[config.mk]
export PLATFORM = asap7
export DESIGN_NAME = frame_scan_ctrl
export DESIGN_NICKNAME = d
export VERILOG_FILES = /design/src/rtl/frame_scan_ctrl.sv
export SDC_FILE = /design/constraint.sdc
export NUM_CORES = 1
export LEC_CHECK = 0
export BUFFER_PORTS_ARGS = -buffer_cell BUFx2_ASAP7_75t_R
export CELL_PAD_IN_SITES_DETAIL_PLACEMENT = 1
export CELL_PAD_IN_SITES_GLOBAL_PLACEMENT = 2
export CORE_UTILIZATION = 35
export CORNER = BC
export DETAILED_ROUTE_END_ITERATION = 8
export HOLD_SLACK_MARGIN = 5.0
export PLACE_DENSITY_LB_ADDON = 0.12
export SLEW_MARGIN = 20
export SYNTH_ARGS = -nofsm -noshare
export SYNTH_HDL_FRONTEND = slang
export SYNTH_SLANG_ARGS = --single-unit
export TNS_END_PERCENT = 100
[constraint.sdc]
# times in ps, capacitances in fF
create_clock -name clock -period 520 [get_ports clock]
set_input_delay 156 -clock clock [delete_from_list [all_inputs] [get_ports clock]]
set_output_delay 156 -clock clock [all_outputs]
set_load 5 [all_outputs]
[src/rtl/frame_scan_ctrl.sv]
`default_nettype none
// ============================================================================
//  Module      : frame_scan_ctrl
//  Description : Pixel-address sequencer for one full-screen framebuffer pass.
//                On start it presents (x, y) addresses on a valid/ready
//                handshake. It walks x across each line and y down the frame,
//                optionally idles LINE_GAP cycles between lines, and pulses
//                done after the final pixel is accepted.
//  Ports       : clock, reset (async, active-high)
//                start, abort       - control from the render logic
//                pixel_ready        - downstream accept
//                pixel_valid, x, y  - registered pixel address stream
//                sof, eol           - combinational frame/line markers
//                busy, done         - registered status
//  Revision    : 1.0  initial release
// ============================================================================
module frame_scan_ctrl #(
    parameter int X_LAST   = 239,
    parameter int Y_LAST   = 319,
    parameter int LINE_GAP = 0
) (
    input  logic       clock,
    input  logic       reset,
    input  logic       start,
    input  logic       abort,
    input  logic       pixel_ready,
    output logic       pixel_valid,
    output logic [7:0] x,
    output logic [8:0] y,
    output logic       sof,
    output logic       eol,
    output logic       busy,
    output logic       done
);

    localparam logic [7:0] c_x_last   = 8'(X_LAST);
    localparam logic [8:0] c_y_last   = 9'(Y_LAST);
    // Only meaningful when LINE_GAP > 0; the counter counts down to zero.
    localparam logic [7:0] c_gap_load = 8'(LINE_GAP - 1);

    typedef enum logic [1:0] {
        IDLE  = 2'd0,
        FRAME = 2'd1,
        GAP   = 2'd2
    } state_t;

    state_t     r_state, w_state_nx;
    logic [7:0] r_x, w_x_nx;
    logic [8:0] r_y, w_y_nx;
    logic [7:0] r_gap, w_gap_nx;
    logic       r_valid, w_valid_nx;
    logic       r_busy, w_busy_nx;
    logic       r_done, w_done_nx;
    logic       w_xfer;

    assign w_xfer = r_valid & pixel_ready;

    always_ff @(posedge clock or posedge reset) begin
        if (reset) begin
            r_state <= IDLE;
            r_x     <= '0;
            r_y     <= '0;
            r_gap   <= '0;
            r_valid <= 1'b0;
            r_busy  <= 1'b0;
            r_done  <= 1'b0;
        end else begin
            r_state <= w_state_nx;
            r_x     <= w_x_nx;
            r_y     <= w_y_nx;
            r_gap   <= w_gap_nx;
            r_valid <= w_valid_nx;
            r_busy  <= w_busy_nx;
            r_done  <= w_done_nx;
        end
    end

    always_comb begin
        w_state_nx = r_state;
        w_x_nx     = r_x;
        w_y_nx     = r_y;
        w_gap_nx   = r_gap;
        w_valid_nx = r_valid;
        w_busy_nx  = r_busy;
        w_done_nx  = 1'b0;

        if (abort) begin
            // Abort wins over any progression and never produces done.
            w_state_nx = IDLE;
            w_x_nx     = '0;
            w_y_nx     = '0;
            w_gap_nx   = '0;
            w_valid_nx = 1'b0;
            w_busy_nx  = 1'b0;
        end else begin
            case (r_state)
                IDLE: begin
                    if (start) begin
                        w_state_nx = FRAME;
                        w_x_nx     = '0;
                        w_y_nx     = '0;
                        w_valid_nx = 1'b1;
                        w_busy_nx  = 1'b1;
                    end
                end
                FRAME: begin
                    if (w_xfer) begin
                        if (r_x < c_x_last) begin
                            w_x_nx = r_x + 8'd1;
                        end else if (r_y < c_y_last) begin
                            w_x_nx = '0;
                            w_y_nx = r_y + 9'd1;
                            if (LINE_GAP != 0) begin
                                w_state_nx = GAP;
                                w_valid_nx = 1'b0;
                                w_gap_nx   = c_gap_load;
                            end
                        end else begin
                            w_state_nx = IDLE;
                            w_x_nx     = '0;
                            w_y_nx     = '0;
                            w_valid_nx = 1'b0;
                            w_busy_nx  = 1'b0;
                            w_done_nx  = 1'b1;
                        end
                    end
                end
                GAP: begin
                    // pixel_ready is deliberately ignored while idling.
                    if (r_gap == 8'd0) begin
                        w_state_nx = FRAME;
                        w_valid_nx = 1'b1;
                    end else begin
                        w_gap_nx = r_gap - 8'd1;
                    end
                end
                default: begin
                    w_state_nx = IDLE;
                    w_x_nx     = '0;
                    w_y_nx     = '0;
                    w_valid_nx = 1'b0;
                    w_busy_nx  = 1'b0;
                end
            endcase
        end
    end

    assign pixel_valid = r_valid;
    assign x           = r_x;
    assign y           = r_y;
    assign busy        = r_busy;
    assign done        = r_done;
    assign sof         = r_valid & (r_x == 8'd0) & (r_y == 9'd0);
    assign eol         = r_valid & (r_x == c_x_last);

endmodule
`default_nettype wire

* Word-level counts from Yosys, hierarchy flattened
Cells that the tools add are included. W data, S select, Z words.
Word-level totals: flip-flop bits (word level) 30, bits of input ports 5
Operators by class: $add $sub $neg 3, $lt $le $gt $ge 2, equal/unequal tests 10, mux-type cells 35, bitwise gates (word level) 4, reduce and logical (&&, ||, !) cells 10
Operator list (number):
- $mux W8 | 7
- $mux W9 | 5
- $pmux W9 S3 | 1
- $pmux W8 S3 | 1
- $logic_not A8 Y1 | 2
- $ne A3 B3 Y1 const B | 5
- $mux W1 | 12
- $mux W2 | 6
- $reduce_and A5 Y1 | 2
- $add A9 B1 Y9 const B | 1
- $logic_not A9 Y1 | 1
- $lt A9 B9 Y1 const B | 1
- $add A8 B1 Y8 const B | 1
- $eq A8 B8 Y1 const B | 1
- $lt A8 B8 Y1 const B | 1
- $sub A8 B1 Y8 const B | 1
- $pmux W1 S3 | 2
- $pmux W2 S3 | 1
- $and A1 B1 Y1 | 4
- $ne A2 B2 Y1 const B | 2
- $reduce_and A4 Y1 | 1
- $reduce_and A3 Y1 | 1
- $eq A2 B1 Y1 const B | 1
- $eq A2 B2 Y1 const B | 1
- 3 further kinds | 3

* Longest topological paths before layout
depth in word-level cells 6, gate-level depth with buffers 6, gate-level depth less buffers 4

* Worst setup path before layout
No wires, ideal clock.
path type register to output, start point register r_y[0] (netlist: y[0]), end point output port sof, arrival 175.4 ps, slack 188.6 ps, cell stages (with the launch flop) 5, buffers on the path 0, cell sequence DFFASRHQNx1 AND4x2 AND5x1 AND5x1 AND4x1
Between the ends: longest elaborated chain between the ends 2
Ends and longest elaborated chain:
- start, declared | line 49 | logic [8:0] r_y, w_y_nx;
- start signal, assigned | line 70 | r_y <= w_y_nx;
- $logic_not A9 Y1 | line 153 | assign sof = r_valid & (r_x == 8'd0) & (r_y == 9'd0);
- $and A1 B1 Y1 | line 153
- end, declared | line 30 | output logic sof,
No other way between the ends.

* Worst setup path after layout
Ends and elaborated chain as after synthesis.

==> impl_metrics.toml <==
[die]
die_x_um = 9.392
die_y_um = 9.392
core_area_um2 = 53.54
initial_utilization = 0.3573
io_pins = 27
die_area_um2 = 88.21
std_cell_rows = 27

[yosys]
synth_comb_area_leader = "compound AO/OA/AOI/OAI gates"
ys_ff_latch = 19
yosysWarnings = 1
synthTopCellsByCount = "25 x INVx1, 19 x DFFASRHQNx1, 15 x AND3x1"
syn_inst = 136
seq_area_frac_synth = 0.3765
synth_cell_types = 27
synthTopCellsByArea = "DFFASRHQNx1 38%, AND3x1 6.9%, INVx1 5.7%, AO211x2 4.9%, OA31x2 4.6%"
synthAdderAreaFrac = 0
synth_xor_xnor_area_share = 0.008384
synth_async_sr_flop_share = 1.000
yosysTopAreaCell = "DFFASRHQNx1"
synth-simple-area-share = 0.2370
yosys.area.top_type_share = 0.3765
synth_top_flop_cell = "DFFASRHQNx1"
syn_area_um2 = 19.13
synth_compound_area_frac = 0.2805
syn_avg_cell_area_um2 = 0.1407
yosysMostFrequentCell = "INVx1"

[final_layout]
num_antenna_cells = 0
stdcell_area_um2 = 22.95
fin_nets = 183
layout.cells.non_filler = 231
fill_cells = 356
syn_to_final_growth_pct = 19.97
drive_gt1_frac = 0.3503

[sta]
fmax_mhz = 2607
worstMarginPinSlew_ps = 122.2
final.setup.tns_ps = 0
fin_crit_sh = 0.7378
finalMaxSlewViolations = 0
worst_hold_slack_ps = 45.10
min_period_ps = 383.6
rsz0062_at_grt = "false"
finalHoldViolCount = 0
slew_headroom = 0.6181
finClkSkew_ps = 2.588
setup_viol_count_final = 0

[detailed_routing]
drtIter0Drc = 47
drt-total-wl_um = 450
drc = 0
vias_per_cell = 6.351
firstDrtPassIters = 3
post_drt_wl_per_cell_um = 1.948
detail-route-antenna-nets = 0
vias = 1467

[worst_setup_path]
r2r_slack_ps = 285
r2r-start = "busy$_DFFE_PP0P_"
rr_endpoint = "y[5]$_DFFE_PP0P_"
cp_slowest_stage_delay_ps = 59
startpoint_type = "flip-flop"
critPathMaxFanout = 7
path_cells = "AND4x2 > AND5x1 > AND5x1 > AND4x1 > BUFx2"
crit_path_end_kind = "output pin"
r2r_cells = 4
required_ps = 364
cpMostUsedCell = "AND5x1"
path_class = "reg2out"
critPathArrivalTime_ps = 228
worst_path_max_delay_cell = "DFFASRHQNx1"

[grt]
grt-ovfl-total = 0
first_global_vias = 1403
grt_max_degree = 20
grt_pass1_wl_um = 725
grtUsageTotal = 0.06559

[pwr]
powerDensity_mw_per_mm2 = 7907
peakVddDrop_v = 0.001526
power_mw = 0.1814
leakage_nw = 10.74

[placement]
placed_area_um2 = 22.66
io_buffer_count = 26
place_inst = 227
place_congestion = 0.5142
hpwl_um = 346.4

[worst_hold_path]
worstHoldPathCells = 1
min_from = "x[3]$_DFFE_PP0P_"
min_to = "x[3]$_DFFE_PP0P_"
holdCritPathClass = "reg2reg"

[status]
status = "complete, no violations"

[clocking]
clkSinkCount = 19
postCtsSetupRepairBufs = 0
clock_latency_ps = 34
cts-buffers-inserted = 3
cts_buffer_depth = 2
cts_tree = "done"
htreeDepth = 1
ctsResizeCount = 0
root_buffer = "BUFx2"
cts.reportedPaths.clkPinSlew_ps = 25
hold_buffers = 0

[job]
maxCapViolations = 0
[cell families (layout without fill, tap and decap cells)]
logic type,count (synthesis),after routing
simple gates,48,48
xor+xnor,1,1
other cells,1,19
flops,19,19
compound gates,35,35
buf+inv,32,55
[where the power goes]
| group | switching, mW | internal, mW |
|---|---|---|
| sequential | 0.0104 | 0.0438 |
| clock | 0.0177 | 0.0103 |
| combinational | 0.0580 | 0.0412 |
| total | 0.0861 | 0.0954 |
[cell type report]
cell class / instances / area [um^2] / area share
Multi-Input combinational cell: 84 / 10.06 / 0.4384
Sequential cell: 19 / 7.203 / 0.3139
Timing Repair Buffer: 26 / 1.895 / 0.08259
Inverter: 25 / 1.094 / 0.04765
Clock buffer: 4 / 0.2916 / 0.01271
Tap cell: 54 / 1.575 / 0.06862
Tie cell: 19 / 0.8311 / 0.03621
[critical path, delay by kind of cell (launching register included)]
kind / cells / cell delay (ps)
AND/OR/NAND/NOR: 4 / 114
flip-flops: 1 / 59
buffers and inverters: 1 / 20
[layout by cell type (no fill, tap or decap), types with 2 or more instances in the layout]
master	n
AND2x2	6
AND3x1	15
AND4x1	2
AND5x1	2
AO211x2	4
AO21x1	6
AO221x2	4
AO31x2	3
AOI21x1	4
BUFx2	30
DFFASRHQNx1	19
INVx1	25
NOR2x1	6
OA211x2	5
OA21x2	2
OA31x2	4
OR3x1	6
OR3x4	2
OR4x1	7
TIEHIx1	19
[registers in the layout (all words and copies together) (netlist names)]
signal  flops
y           9
busy        1
done        1
x           8
[per-layer routing]
| metal | up-vias | wire length (um) | part of all wire | track usage |
|---|---|---|---|---|
| M5 | 0 | 15 | 0.033 | 0.02142 |
| M3 | 61 | 212 | 0.47 | 0.1269 |
| M7 | - | 0 | 0 | 0 |
| M6 | 0 | 0 | 0 | 0 |
| M1 | 553 | - | - | - |
| M2 | 836 | 193 | 0.43 | 0.1553 |
| M4 | 17 | 29 | 0.064 | 0.01537 |
[worst max-delay path by stage]
stage / slack (ps) / depth (start not counted) / startpoint / to
after floorplan: 189 / 4 / y[0]$_DFFE_PP0P_ / sof
after global placement: 178 / 5 / y[0]$_DFFE_PP0P_ / sof
after detailed placement: 176 / 5 / y[0]$_DFFE_PP0P_ / sof
after CTS: 136 / 5 / y[0]$_DFFE_PP0P_ / sof
after global routing: 129 / 5 / y[0]$_DFFE_PP0P_ / sof
final: 136 / 5 / y[0]$_DFFE_PP0P_ / sof
[through the flow]
stage          setup slack [ps]  utilization
6_report                  136.4       0.4286
5_1_grt                   129.3       0.4286
4_1_cts                   135.8       0.4286
3_5_place_dp              176.2       0.4232
3_3_place_gp              178.3       0.4232
2_1_floorplan             188.6            -
Note: power is estimated with default switching activity, not from simulation.
